==> src/rtl/frame_buffer_port_arbiter_pkg.sv <==
// Shared definitions for the frame-buffer port arbiter: one-hot FSM encoding,
// default widths and the buffer-index (address MSB) selection helper.
package frame_buffer_port_arbiter_pkg;

    localparam int FB_ADDR_W_DEFAULT = 16;
    localparam int FB_DATA_W_DEFAULT = 16;

    typedef enum logic [2:0] {
        ARB_IDLE = 3'b001,
        ARB_DISP = 3'b010,
        ARB_RAST = 3'b100
    } arb_state_e;

    // Display scans the front buffer (the one the rasterizer is not targeting).
    function automatic logic buf_index(input logic target, input logic is_display);
        return is_display ? ~target : target;
    endfunction

endpackage

==> src/rtl/fb_rd_valid_pipe.sv <==
// Read-issue tracker: shifts the display grant flag down a DEPTH-stage pipe so
// the last stage lines up with SRAM read data.
module fb_rd_valid_pipe #(
    parameter int DEPTH = 2
) (
    input  logic i_clk,
    input  logic i_srst,
    input  logic i_issue,
    output logic o_valid,
    output logic o_pending
);

    logic [DEPTH-1:0] pipe_q;
    logic [DEPTH-1:0] pipe_d;

    // Next pipe contents: shift in this cycle's read grant.
    always_comb begin
        pipe_d = {pipe_q[DEPTH-2:0], i_issue};
    end

    // Pipe register; reset drops every read still in flight.
    always_ff @(posedge i_clk) begin
        if (i_srst) begin
            pipe_q <= {DEPTH{1'b0}};
        end else begin
            pipe_q <= pipe_d;
        end
    end

    assign o_valid   = pipe_q[DEPTH-1];
    // Reads that will still be outstanding once the last stage retires.
    assign o_pending = |pipe_q[DEPTH-2:0];

endmodule

==> src/rtl/frame_buffer_port_arbiter.sv <==
// Single-port frame-buffer SRAM arbiter: display reads (priority, streak-limited)
// versus rasterizer writes. Optional stall counter enabled by FB_ARB_STATS_EN.
module frame_buffer_port_arbiter
    import frame_buffer_port_arbiter_pkg::*;
#(
    parameter int ADDR_W          = FB_ADDR_W_DEFAULT,
    parameter int DATA_W          = FB_DATA_W_DEFAULT,
    parameter int READ_LATENCY    = 1,
    parameter int DISP_MAX_STREAK = 8
) (
    input  logic              i_clk,
    input  logic              i_srst,
    input  logic              i_rasterization_target,
    input  logic              i_vblank,
    input  logic              i_disp_req,
    input  logic [ADDR_W-1:0] i_disp_addr,
    output logic              o_disp_gnt,
    output logic [DATA_W-1:0] o_disp_rdata,
    output logic              o_disp_rvalid,
    input  logic              i_rast_req,
    input  logic [ADDR_W-1:0] i_rast_addr,
    input  logic [DATA_W-1:0] i_rast_wdata,
    output logic              o_rast_gnt,
    output logic              o_mem_en,
    output logic              o_mem_we,
    output logic [ADDR_W:0]   o_mem_addr,
    output logic [DATA_W-1:0] o_mem_wdata,
    input  logic [DATA_W-1:0] i_mem_rdata,
    output logic              o_frame_buffer_swap_allowed
`ifdef FB_ARB_STATS_EN
    ,
    output logic [15:0]       o_rast_stall_count
`endif
);

    localparam int STREAK_W = $clog2(DISP_MAX_STREAK + 1);

    arb_state_e          state_q, state_d;
    logic [STREAK_W-1:0] streak_q, streak_d;
    logic                mem_en_q, mem_en_d;
    logic                mem_we_q, mem_we_d;
    logic [ADDR_W:0]     mem_addr_q, mem_addr_d;
    logic [DATA_W-1:0]   mem_wdata_q, mem_wdata_d;
    logic                swap_q, swap_d;
    logic                disp_gnt_s, rast_gnt_s, streak_full_s;
    logic                rd_valid_s, rd_pending_s;

    // Grant decision, FSM next state and display streak tracking.
    always_comb begin
        // A non-zero streak can only follow a display grant, so gate on DISP.
        streak_full_s = (state_q == ARB_DISP) && (streak_q == STREAK_W'(DISP_MAX_STREAK));
        disp_gnt_s    = 1'b0;
        rast_gnt_s    = 1'b0;
        state_d       = ARB_IDLE;
        if (i_srst) begin
            state_d = ARB_IDLE;
        end else if (i_disp_req && !(i_rast_req && streak_full_s)) begin
            disp_gnt_s = 1'b1;
            state_d    = ARB_DISP;
        end else if (i_rast_req) begin
            rast_gnt_s = 1'b1;
            state_d    = ARB_RAST;
        end else begin
            state_d = ARB_IDLE;
        end

        if (rast_gnt_s || !i_rast_req) begin
            streak_d = STREAK_W'(0);
        end else if (disp_gnt_s && !streak_full_s) begin
            streak_d = streak_q + STREAK_W'(1);
        end else begin
            streak_d = streak_q;
        end
    end

    // Registered SRAM command and swap permission for the next cycle.
    always_comb begin
        mem_en_d    = disp_gnt_s | rast_gnt_s;
        mem_we_d    = rast_gnt_s;
        mem_addr_d  = mem_addr_q;
        mem_wdata_d = mem_wdata_q;
        if (disp_gnt_s) begin
            mem_addr_d = {buf_index(i_rasterization_target, 1'b1), i_disp_addr};
        end else if (rast_gnt_s) begin
            mem_addr_d  = {buf_index(i_rasterization_target, 1'b0), i_rast_addr};
            mem_wdata_d = i_rast_wdata;
        end else begin
            mem_addr_d  = mem_addr_q;
            mem_wdata_d = mem_wdata_q;
        end
        swap_d = i_vblank & ~i_disp_req & ~rd_pending_s;
    end

    // Arbiter state and output registers.
    always_ff @(posedge i_clk) begin
        if (i_srst) begin
            state_q     <= ARB_IDLE;
            streak_q    <= STREAK_W'(0);
            mem_en_q    <= 1'b0;
            mem_we_q    <= 1'b0;
            mem_addr_q  <= {(ADDR_W + 1){1'b0}};
            mem_wdata_q <= {DATA_W{1'b0}};
            swap_q      <= 1'b0;
        end else begin
            state_q     <= state_d;
            streak_q    <= streak_d;
            mem_en_q    <= mem_en_d;
            mem_we_q    <= mem_we_d;
            mem_addr_q  <= mem_addr_d;
            mem_wdata_q <= mem_wdata_d;
            swap_q      <= swap_d;
        end
    end

    fb_rd_valid_pipe #(
        .DEPTH (READ_LATENCY + 1)
    ) u_rd_valid_pipe (
        .i_clk     (i_clk),
        .i_srst    (i_srst),
        .i_issue   (disp_gnt_s),
        .o_valid   (rd_valid_s),
        .o_pending (rd_pending_s)
    );

    assign o_disp_gnt                  = disp_gnt_s;
    assign o_rast_gnt                  = rast_gnt_s;
    assign o_mem_en                    = mem_en_q;
    assign o_mem_we                    = mem_we_q;
    assign o_mem_addr                  = mem_addr_q;
    assign o_mem_wdata                 = mem_wdata_q;
    assign o_disp_rvalid               = rd_valid_s;
    assign o_disp_rdata                = rd_valid_s ? i_mem_rdata : {DATA_W{1'b0}};
    assign o_frame_buffer_swap_allowed = swap_q;

`ifdef FB_ARB_STATS_EN
    logic [15:0] stall_cnt_q, stall_cnt_d;

    // Saturating count of cycles the rasterizer waits.
    always_comb begin
        if (i_rast_req && !rast_gnt_s && (stall_cnt_q != 16'hFFFF)) begin
            stall_cnt_d = stall_cnt_q + 16'd1;
        end else begin
            stall_cnt_d = stall_cnt_q;
        end
    end

    // Stall counter register.
    always_ff @(posedge i_clk) begin
        if (i_srst) begin
            stall_cnt_q <= 16'h0000;
        end else begin
            stall_cnt_q <= stall_cnt_d;
        end
    end

    assign o_rast_stall_count = stall_cnt_q;
`endif

endmodule
==> config.mk <==
export PLATFORM = ihp-sg13g2
export DESIGN_NAME = frame_buffer_port_arbiter
export DESIGN_NICKNAME = d
export VERILOG_FILES = /design/src/rtl/frame_buffer_port_arbiter_pkg.sv /design/src/rtl/fb_rd_valid_pipe.sv /design/src/rtl/frame_buffer_port_arbiter.sv
export SDC_FILE = /design/constraint.sdc
export NUM_CORES = 1
export LEC_CHECK = 0
export BUFFER_PORTS_ARGS = -buffer_cell sg13g2_buf_2
export CORE_MARGIN = 20
export CORE_UTILIZATION = 45
export CTS_CLUSTER_DIAMETER = 200
export DETAILED_ROUTE_END_ITERATION = 6
export PLACE_DENSITY = 0.78
export SLEW_MARGIN = 20
export SYNTH_ARGS = -nofsm -noshare
export SYNTH_HDL_FRONTEND = slang
export SYNTH_HIERARCHICAL = 1
export SYNTH_SLANG_ARGS = --single-unit
export TNS_END_PERCENT = 10
==> constraint.sdc <==
create_clock -name i_clk -period 1.9 [get_ports i_clk]
set_input_delay 0.095 -clock i_clk [delete_from_list [all_inputs] [get_ports i_clk]]
set_output_delay 0.095 -clock i_clk [all_outputs]
set_load 0.01 [all_outputs]
* Word-level counts from Yosys, hierarchy flattened
Index checks and enable logic that the tools add are counted.
** Cells by class
- Add/sub/neg operators :: 1
- Equal/unequal tests :: 2
- Mux-type cells :: 10
- Bitwise gates (word level) :: 7
- Reduce and logical (&&, ||, !) cells :: 12
** Operators with widths (count)
- $mux 17 :: 2
- $mux 16 :: 1
- $mux 1 :: 5
- $add 4x1->4 const B :: 1
- $eq 4x4->1 const B :: 1
- $logic_and 1x1->1 :: 4
- $not 1->1 :: 4
- $reduce_or 2->1 :: 2
- $eq 3x2->1 const B :: 1
- $logic_not 1->1 :: 3
- $mux 3 :: 1
- $and 1x1->1 :: 2
- $mux 2 :: 1
- $reduce_and 2->1 :: 1
- $reduce_bool 2->1 :: 1
- $logic_or 1x1->1 :: 1
- $or 1x1->1 :: 1
** Word-level totals
- Register bits :: 45
- Output and inout bits :: 55
- Logic and storage cells :: 41

* Longest topological paths before layout
Gate-level depths: netlist of run 1.
- Depth after elaboration :: 9
- Mapped depth :: 7

* Cells and area by module
The synthesis of run 1 kept the hierarchy.
** Modules (own cells, without submodules)
- frame_buffer_port_arbiter :: times used 1, cells each 244, area each 4115.1 um2
- fb_rd_valid_pipe :: times used 1, cells each 5, area each 123.4 um2

* Worst setup path after synthesis of run 1
Ideal clock, no wire load.
- Kind :: register to register
- Start :: register streak_q[0]
- End :: register mem_wdata_q[10], in the netlist o_mem_wdata[10]
- Data arrival time :: 1033 ps
- Data required time :: 1784 ps
- Slack :: 751 ps
- Cell stages (with the launch flop) :: 8
- Path buffers :: 3
- Period minus slack after synthesis :: 1149 ps
- Path through :: dfrbpq_1 > or4_1 > o21ai_1 > buf_4 > and2_1 > buf_8 > buf_8 > a21o_1
** RTL lines
- start: declaration :: line frame_buffer_port_arbiter.sv:39 : logic [STREAK_W-1:0] streak_q, streak_d;
- start signal: assignment :: line frame_buffer_port_arbiter.sv:106 : streak_q <= streak_d;
- $eq 4x4->1 :: line frame_buffer_port_arbiter.sv:51 : streak_full_s = (state_q == ARB_DISP) && (streak_q == STREAK_W'(DISP_MAX_STREAK));
- $logic_and 1x1->1 :: line frame_buffer_port_arbiter.sv:51
- $logic_and 1x1->1 :: line frame_buffer_port_arbiter.sv:57 : end else if (i_disp_req && !(i_rast_req && streak_full_s)) begin
- $logic_not 1->1 :: line frame_buffer_port_arbiter.sv:57
- $logic_and 1x1->1 :: line frame_buffer_port_arbiter.sv:57
- $mux 1 :: line frame_buffer_port_arbiter.sv:57
- $mux 1 :: line frame_buffer_port_arbiter.sv:55 : if (i_srst) begin
- via o_rast_gnt :: line frame_buffer_port_arbiter.sv:23 : output logic o_rast_gnt,
- $reduce_and 2->1 (no line)
- end signal: assignment :: line frame_buffer_port_arbiter.sv:102 : mem_wdata_q <= {DATA_W{1'b0}};
- end signal: assignment :: line frame_buffer_port_arbiter.sv:110 : mem_wdata_q <= mem_wdata_d;
- end: declaration :: line frame_buffer_port_arbiter.sv:43 : logic [DATA_W-1:0] mem_wdata_q, mem_wdata_d;
The timed path passes the listed nets, and every way through them passes these cells.
A chain may end at the register's enable or synchronous reset.

* Final worst setup path of run 1
- Start :: register streak_q[0]
- End :: register mem_wdata_q[2], in the netlist o_mem_wdata[2]
** On the way
- Word-level cells in the longest chain between the ends :: 9
** RTL lines (line)
- $eq 4x4->1 * :: frame_buffer_port_arbiter.sv:51
- $logic_and 1x1->1 * :: frame_buffer_port_arbiter.sv:51
- $logic_and 1x1->1 * :: frame_buffer_port_arbiter.sv:57
- $logic_not 1->1 * :: frame_buffer_port_arbiter.sv:57
- $logic_and 1x1->1 * :: frame_buffer_port_arbiter.sv:57
- $mux 1 :: frame_buffer_port_arbiter.sv:57
- $mux 1 :: frame_buffer_port_arbiter.sv:55
- $not 1->1 (no line)
- $reduce_and 2->1 (no line) *
Mark *: on every way between the ends. The rest lies on a longest branch, timed or not.

==> flow_summary.toml, run 1 <==
[synth]
syn-instance-count = 249
seq_area_frac_synth_pct = 52.01
synth-warning-count = 4
synth_area_per_cell_um2 = 17.02
ys_seq_elements = 45
synth_cell_types = 25
synth_area_um2 = 4238

[drt]
vias_per_cell = 5.122
drc = 0
top_layer = "Metal4"
via_count = 2223
metal3_wirelength_um = 4625
drt.antenna.violating_nets = 0
drt-initial-drc-count = 64
metal2_length_um = 5722
first_pass_iters = 4
wl_per_cell_um = 24.32
wl_metal4_um = 206
routed_wirelength_um = 10550

[power_and_ir_drop]
switching_share_pct = 16.92
power_leakage_uw = 0.2102
power_density_nw_per_um2 = 335.4
internal-power_uw = 1621
comb_power_share_pct = 10.9
max-vdd-ir-drop_v = 0.002477
p_clk_share_pct = 19.9
seqPwrFrac_pct = 69.1
p_switching_uw = 330.2

[die]
num_tap_cells = 0
fp.dieH_um = 137.1
floorplan.die_area_um2 = 18780
core_um2 = 8753
initial_core_util_pct = 48.42
std_cell_rows = 24
io_pins = 125
dieWidth_um = 137.1

[clock_network]
cts_buffers = 9
clock_latency_ns = 0.23
clk_pin_slew_ns = 0.05
htree_levels = 3
cts-root-buf = "buf_4"
cts_buffer_depth = 2
numClockSinks = 45
holdBufCountCts = 0
cts_setup_buffers = 0
cts_resized = 0
cts_tree = "built"

[setup_path]
crit_cells = 5
critical_path_required_ns = 2.01
r2r_cells = 5
cp_top_family = "simple AND/OR/NAND/NOR gates"
crit_chain = "or4_1 > o21ai_1 > and2_1 > buf_1 > a21o_1"
crit_arrival_ns = 1.58
critical_path_buf_inv_count = 1
endpoint_kind = "flop"
critPathKind = "reg2reg"
start_kind = "flop"
crit_path_max_incr_delay_ns = 0.27
r2r_slack_ns = 0.43
critPathSlowestCell = "or4_1"
crit_fanout = 8

[global_route]
grt_remaining_overflow = 0
grt_pass1_wl_um = 16080
grt_use_total_pct = 7.707
grt_pass1_vias = 2361
grt_antenna_before_repair = 0
grt_max_degree = 9

[finish]
syn_to_final_growth_pct = 37.29
multiInputGateArea_um2 = 1814
fin_area_um2 = 5819
final_cell_mix = "124 x buf_2, 49 x nand3_1, 45 x dfrbpq_1, 45 x tiehi, 35 x nand2_1"
register_area_um2 = 2205
nNetsFinal = 503
antenna_cells = 0
post_route_cells_drive_above_1_share_pct = 31.11
nFillCells = 473
final_common_cell = "buf_2"

[timing]
fin_crit_sh_pct = 77.11
setup_slack_ns = 0.4349
relSlewSlack_pct = 88.53
fin_tns_setup_ns = 0
drv_fanout = 0
worst_slew_pin_slew_ns = 0.2876
slew_viol_final = 0
skew_ns = 0.004166
min_period_ns = 1.465
timing.fmax_ghz = 0.6825
rsz0062_at_grt = "false"
setup_viol = 0
hold_viol_final = 0

[place]
pre_cts_ws_ns = 0.4717
hpwl_um = 8838
gp_congestion = 0.6079
port_buffers = 124
postPlaceCellArea_um2 = 5672

[hold_path]
hold_depth = 3
min_path_type = "in2reg"

[outcome]
status = "complete, no violations"

[job]
cap_violations = 0
## power groups by stage
| stage | sequential (µW) | clock [µW] | combinational (µW) |
|---|---|---|---|
| after floorplan | 1370 | 0 | 96.7 |
| after global placement | 1360 | 0 | 210 |
| after detailed placement | 1370 | 0 | 213 |
| after CTS | 1350 | 400 | 214 |
| after global routing | 1350 | 433 | 235 |
| final | 1350 | 389 | 213 |
## registers in the layout, indices dropped and copies added, names as in the netlist
register / cells
o_mem_addr: 17
o_frame_buffer_swap_allowed: 1
u_rd_valid_pipe/pipe_q: 2
state_q: 3
streak_q: 4
o_mem_wdata: 16
o_mem_en: 1
o_mem_we: 1
## worst reg2reg max path: cells and delay by family, from the launching register on
kind            cells  stage delay (ns)
buf+inv             1             0.20
compound gates      2             0.42
flops               1             0.22
simple gates        2             0.51
## Yosys cell counts
| library cell | count | area (µm²) |
|---|---|---|
| a21oi_2 | 1 | 14.52 |
| buf_8 | 2 | 47.17 |
| xnor2_1 | 2 | 29.03 |
| nor3_2 | 1 | 16.33 |
| nor2b_1 | 2 | 18.14 |
| nand2_1 | 35 | 254.0 |
| or3_1 | 1 | 12.70 |
| a21o_1 | 16 | 203.2 |
| inv_1 | 5 | 27.22 |
| buf_1 | 11 | 79.83 |
| buf_2 | 4 | 36.29 |
| buf_4 | 1 | 14.52 |
| nor4_1 | 3 | 32.66 |
| tiehi | 2 | 14.52 |
| and2_1 | 19 | 172.4 |
| mux2_1 | 18 | 326.6 |
| dfrbpq_1 | 45 | 2204 |
| o21ai_1 | 3 | 27.22 |
| nand3_1 | 49 | 444.5 |
| nand3b_1 | 1 | 12.70 |
| nand2b_1 | 1 | 9.072 |
| xor2_1 | 1 | 14.52 |
| nor2_1 | 8 | 58.06 |
| a21oi_1 | 17 | 154.2 |
| or4_1 | 1 | 14.52 |
## logic make-up (layout without fill, tap and decap cells)
| group | after synthesis | in the layout | synth area share, % |
|---|---|---|---|
| multiplexers | 18 | 18 | 7.705 |
| flip-flops | 45 | 45 | 52.01 |
| AND/OR/NAND/NOR | 121 | 121 | 24.66 |
| buffers and inverters | 23 | 165 | 4.837 |
| other | 2 | 45 | 0.3425 |
| XOR/XNOR | 3 | 3 | 1.027 |
| AO/OA/AOI/OAI | 37 | 37 | 9.418 |
## area by class of cell
class | instances | area share, %
sequential | 45 | 37.89
multi-input combinational | 179 | 31.18
timing repair buffer | 148 | 22.33
tie | 45 | 5.613
clock buffer | 9 | 2.245
inverter | 5 | 0.4677
clock inverter | 3 | 0.2806
## path summary, 6_finish.rpt
kind | startpoint | to
worst max-delay path | streak_q[0] | o_mem_wdata[2]
worst min-delay path | i_vblank | o_frame_buffer_swap_allowed
worst max register to register | streak_q[0] | o_mem_wdata[2]
worst min register to register | u_rd_valid_pipe/pipe_q[0] | o_frame_buffer_swap_allowed
## layer usage
layer	GRT usage, %	vias to the layer above
Metal1	-	1212
Metal2	19.55	979
Metal3	11.93	32
Metal4	0.3182	0
Metal5	0	-
## through the flow
stage	power, µW	util (%)	hold slack (ns)	std cells
detailed placement	1579	64.80	0.2374	422
CTS	1964	66.48	0.01104	434
global route	2019	66.48	0.005081	434
finish	1952	66.48	0.01809	434
floorplan	1469	-	0.1478	292
global placement	1574	64.80	0.2343	422
Power figures use the tool's default switching activity.
==> inputs of run 2 (changes only) <==
ABC_AREA = 1   (was not set)
PLACE_DENSITY = 0.77   (was 0.78)
clock period = 1.4 ns   (was 1.9 ns; I/O delays follow)
==> run 2 against run 1 <==
  * Global-route usage down 0.40 points
  * Non-clock buffer count up 1
  * Via count is 0.40% lower
  * Wire length down 3.0%
  * Die area rose by 2.5%
  * Cell area up 2.6%
  * Total power grew 37%
  * Combinational power grew 48%
  * Register-to-register slack lost 0.27 ns
  * Flip-flop and latch count is the same
  * Cell count increased by 14%
  * First-iteration DRC count rose by 100%
  * Largest power group unchanged
==> flow_summary.toml, run 2 <==
[outcome]
status = "complete, no violations"

[die]
io_pins = 125
core_um2 = 9299
num_tap_cells = 0
initial_core_util_pct = 47.22
dieWidth_um = 138.8
std_cell_rows = 25
fp.dieH_um = 138.8
floorplan.die_area_um2 = 19260

[synth]
yosysMostFrequentCell = "nand2_1"
synth_area_leader_cell = "dfrbpq_1"
syn-instance-count = 306
synth_area_um2 = 4391
synth_cell_types = 23
synth_xor_area_share_pct = 0.3306
synthFlopType = "dfrbpq_1"
seq_area_frac_synth_pct = 50.21
synth_mux_area_share_pct = 0
synth_comb_area_leader = "simple AND/OR/NAND/NOR gates"
netlist.area_leader.share_pct = 50.21
synth-warning-count = 4
synthSimpleGateAreaFrac_pct = 30.04
ys_seq_elements = 45
synthTopCellsByArea = "dfrbpq_1 50%, nand2_1 9.3%, inv_1 6.4%"
synth_area_per_cell_um2 = 14.35
yosys-top-cells-count = "56 x nand2_1, 52 x inv_1, 45 x dfrbpq_1"
synth_compound_area_share_pct = 7.025

[finish]
largest_reg_flops = 17
post_route_cells_drive_above_1_share_pct = 32.39
antenna_cells = 0
finalNonFillerCells = 494
nNetsFinal = 563
nFillCells = 523
final_common_cell = "buf_2"
syn_to_final_growth_pct = 35.91
final_cell_mix = "125 x buf_2, 56 x nand2_1, 55 x inv_1, 45 x dfrbpq_1, 45 x tiehi"
post-route-util_pct = 64.18

[drt]
drt.antenna.violating_nets = 0
routed_wirelength_um = 10230
drt-initial-drc-count = 131
vias_per_cell = 4.482
first_pass_iters = 4
via_count = 2214
wl_per_cell_um = 20.72
drc = 0

[place]
gp_congestion = 0.5869
port_buffers = 124
placed_cells = 480
hpwl_um = 8735

[timing]
min_period_ns = 1.231
rsz0062_at_grt = "false"
slew_viol_final = 0
drv_fanout = 0
timing.fmax_ghz = 0.8124
setup_viol = 0
fin_tns_setup_ns = 0
whs_ns = 0.02312
skew_ns = 0.004428
relSlewSlack_pct = 91.41
fin_crit_sh_pct = 87.93
hold_viol_final = 0
worst_slew_pin_slew_ns = 0.2154

[power_and_ir_drop]
power_leakage_uw = 0.2338
max-vdd-ir-drop_v = 0.006090
power_density_nw_per_um2 = 447.0

[setup_path]
critPathSlowestCell = "dfrbpq_1"
crit_chain = "inv_2 > nand2_2 > nor2_2 > nand3_1 > buf_1 > nand3_1 > buf_1 > nand2b_1 > nand2_1 > a21oi_1"
critical_path_required_ns = 1.50
crit_path_max_incr_delay_ns = 0.20
start_kind = "flop"
crit_fanout = 8
r2r_slack_ns = 0.17
critical_path_buf_inv_count = 3
crit_arrival_ns = 1.34
critPathKind = "reg2reg"
endpoint_kind = "flop"
cp_top_family = "simple AND/OR/NAND/NOR gates"

[clock_network]
cts_resized = 0
numClockSinks = 45
clk_pin_slew_ns = 0.05
cts_tree = "built"
cts-root-buf = "buf_4"
htree_levels = 3
cts_buffer_depth = 2
clock_latency_ns = 0.23
cts_buffers = 9

[job]
cap_violations = 0

[global_route]
grt_use_total_pct = 7.306
grt_max_degree = 9
grt_antenna_before_repair = 0
grt_pass1_vias = 2396
grt_remaining_overflow = 0
grt_pass1_wl_um = 15600

[hold_path]
min_path_type = "in2reg"
==> run 2: cell count changes after synthesis, moves of 10 or more <==
cell     delta
a21o_1     -16
a21oi_1    +12
and2_1     -19
inv_1      +47
mux2_1     -18
nand2_1    +21
nand3_1    -44
nor2_1     +20
nor2b_1    +18
nor3_2     +10
==> run 2: repair_timing <==
action / CTS / global route
setup buffers: 0 / 1
hold endpoints to repair: 1 / 0
setup endpoints to repair: 0 / 1
hold buffers: 1 / 0
==> run 2: per-stage QoR <==
step                      power [µW]  instance area [µm²]  setup WS, ns
final                           2668                 5968        0.1690
after floorplan                 2020                 4703        0.4050
after global placement          2163                 5797        0.2428
after global routing            2774                 5968       0.01899
after CTS                       2691                 5960       0.09783
after detailed placement        2171                 5797        0.1689
==> run 2: layout make-up <==
type / instances / area, µm² / area share [%]
multi-input combinational: 185 / 1642 / 27.52
inverter: 58 / 330.2 / 5.534
clock buffer: 9 / 130.6 / 2.189
sequential: 45 / 2205 / 36.94
tie: 45 / 326.6 / 5.473
timing repair buffer: 149 / 1317 / 22.07
clock inverter: 3 / 16.33 / 0.2736
==> run 2: cells by family (layout without fill, tap and decap cells) <==
kind of cell,after synthesis,count (layout)
AO/OA/AOI/OAI,34,34
AND/OR/NAND/NOR,150,150
buffers and inverters,74,219
XOR/XNOR,1,1
other,2,45
flip-flops,45,45
==> run 2: layer usage <==
layer	wire (µm)	vias to the layer above	global-route usage (%)	share of wire (%)
Metal1	-	1290	-	-
Metal2	5609	896	18.94	55
Metal3	4441	28	11.25	43
Metal4	184	0	0	1.8
Metal5	0	-	0	0
==> run 2: power by group <==
group	total (µW)	switching [µW]	internal, µW
Sequential	1830	20.0	1810
Clock	518	276	243
Combinational	316	166	150
==> run 2: final timing paths <==
kind,from,endpoint,depth (start not counted)
max,streak_q[1],o_mem_addr[0],10
max reg2reg,streak_q[1],o_mem_addr[0],10
min,i_srst,o_mem_addr[14],2
min reg2reg,u_rd_valid_pipe/pipe_q[0],o_frame_buffer_swap_allowed,1
==> inputs of run 3 (changes only) <==
HOLD_SLACK_MARGIN = 0.05   (was not set)
clock period = 1.2 ns   (was 1.4 ns; I/O delays follow)
==> run 3 against run 2 <==
  * Largest cell class unchanged
  * Via count grew 6.2%
  * Wire length increased by 4.6%
  * Sequential share of layout area down 2.5 points
  * Register-to-register slack got worse by 0.13 ns
  * Critical endpoint is now o_mem_addr[1]
  * Fmax rose by 6.2%
  * Flip-flop and latch count unchanged
  * Clock power is 17% higher
  * Highest routed layer unchanged
==> flow_summary.toml, run 3 (synthesized netlist as in run 2, its figures left out) <==
[power_and_ir_drop]
switching_share_pct = 17.42
max-vdd-ir-drop_v = 0.006653
comb_power_share_pct = 13.4
power_density_nw_per_um2 = 494.4
internal-power_uw = 2620
power_leakage_uw = 0.2151
seqPwrFrac_pct = 67.5
p_clk_share_pct = 19.2
p_switching_uw = 552.9

[setup_path]
endpoint_kind = "flop"
cp_top_family = "buffers and inverters"
start_kind = "flop"
crit_arrival_ns = 1.27
critPathKind = "reg2reg"
crit_path_max_incr_delay_ns = 0.20
critPathSlowestCell = "dfrbpq_2"
crit_fanout = 8
crit_chain = "inv_2 > nand2_2 > nor2_2 > nand3_1 > buf_1 > buf_1 > nand3_1 > buf_4 > buf_8 > nand2b_1 > nand2_1 > a21oi_1"
critical_path_buf_inv_count = 5
critical_path_required_ns = 1.31

[drt]
wl_per_cell_um = 20.51
drt-initial-drc-count = 126
drc = 0
routed_wirelength_um = 10710
drt.antenna.violating_nets = 0
first_pass_iters = 4
vias_per_cell = 4.506
via_count = 2352

[global_route]
grt_max_degree = 9
grt_antenna_before_repair = 0
grt_use_total_pct = 7.649
grt_remaining_overflow = 0
grt_pass1_vias = 2517
grt_pass1_wl_um = 16290

[outcome]
status = "complete, no violations"

[timing]
rsz0062_at_grt = "true"
worst_slew_pin_slew_ns = 0.2404
min_period_ns = 1.159
relSlewSlack_pct = 90.41
fin_crit_sh_pct = 96.58
fin_tns_setup_ns = 0
skew_ns = 0.004582
slew_viol_final = 0
setup_viol = 0
hold_viol_final = 0
drv_fanout = 0
timing.fmax_ghz = 0.8628

[finish]
syn_to_final_growth_pct = 46.20
final_common_cell = "buf_2"
nNetsFinal = 591
post_route_cells_drive_above_1_share_pct = 32.95
final_cell_mix = "127 x buf_2, 54 x inv_1, 54 x nand2_1, 45 x tiehi, 43 x dfrbpq_1"
fin_area_um2 = 6419
antenna_cells = 0
largest_reg_flops = 17

[place]
postPlaceCellArea_um2 = 5793
hpwl_um = 8635
gp_congestion = 0.5915
port_buffers = 124

[clock_network]
htree_levels = 3
cts_buffers = 9
clk_pin_slew_ns = 0.05
clock_latency_ns = 0.23
cts-root-buf = "buf_4"
cts_buffer_depth = 2
numClockSinks = 45
cts_tree = "built"

[die]
num_tap_cells = 0
dieWidth_um = 138.8
io_pins = 125
core_um2 = 9299
initial_core_util_pct = 47.22
std_cell_rows = 25
fp.dieH_um = 138.8
floorplan.die_area_um2 = 19260

[hold_path]
min_path_type = "in2reg"

[job]
cap_violations = 0
## run 3: path summary, 6_finish.rpt
| kind | start | endpoint | slack (ns) | depth (start not counted) |
|---|---|---|---|---|
| worst min-delay path | i_rast_addr[12] | o_mem_addr[12] | 0.08 | 4 |
| worst max register to register | streak_q[1] | o_mem_addr[1] | 0.04 | 12 |
| worst max-delay path | streak_q[1] | o_mem_addr[1] | 0.04 | 12 |
| worst min register to register | u_rd_valid_pipe/pipe_q[0] | o_frame_buffer_swap_allowed | 0.27 | 1 |
## run 3: per-stage QoR
step           setup WS (ns)  power (µW)  hold slack, ns  utilization (%)  instances
2_1_floorplan         0.2050        2357          0.1136                -        349
3_3_place_gp          0.1387        2522          0.2182            62.30        479
3_5_place_dp         0.04427        2532          0.2257            62.30        479
4_1_cts              0.01590        3173         0.05924            67.63        514
5_1_grt             -0.05936        3285         0.07165            69.03        522
6_report             0.04104        3174         0.07955            69.03        522
## run 3: power groups by stage
stage | Clock [µW] | Sequential, µW | Combinational [µW]
after global routing | 670 | 2140 | 470
after detailed placement | 0 | 2170 | 367
after global placement | 0 | 2160 | 359
final | 608 | 2140 | 425
after CTS | 624 | 2140 | 409
after floorplan | 0 | 2180 | 180
## run 3: tightest hold or removal path, stage by stage
cell and delay, ns:
buf_2 0.06, nand2b_1 0.07, nand2_1 0.04, a21oi_1 0.05
## run 3: cell type report
class                   instances  area [µm²]
multi-input cells             185        1660
repair buffers                177        1745
clock inverters                 3       16.33
flip-flops and latches         45        2208
clock buffers                   9       130.6
tie cells                      45       326.6
fillers                       490        2879
inverters                      58       332.0
## run 3: per-layer routing
metal / wire length (µm) / track usage [%] / vias to the layer above
Metal5: 0 / 0 / -
Metal4: 90 / 0 / 0
Metal3: 4571 / 11.43 / 23
Metal2: 6046 / 20.29 / 980
Metal1: - / - / 1349
## run 3: repair_timing
item / 4_1_cts / 5_1_grt
hold endpoints to repair: 24 / 1
hold buffers: 20 / 1
setup buffers: 3 / 7
pin swaps: 0 / 2
gates resized for setup: 0 / 13
gates cloned: 0 / 0
setup endpoints to repair: 1 / 17
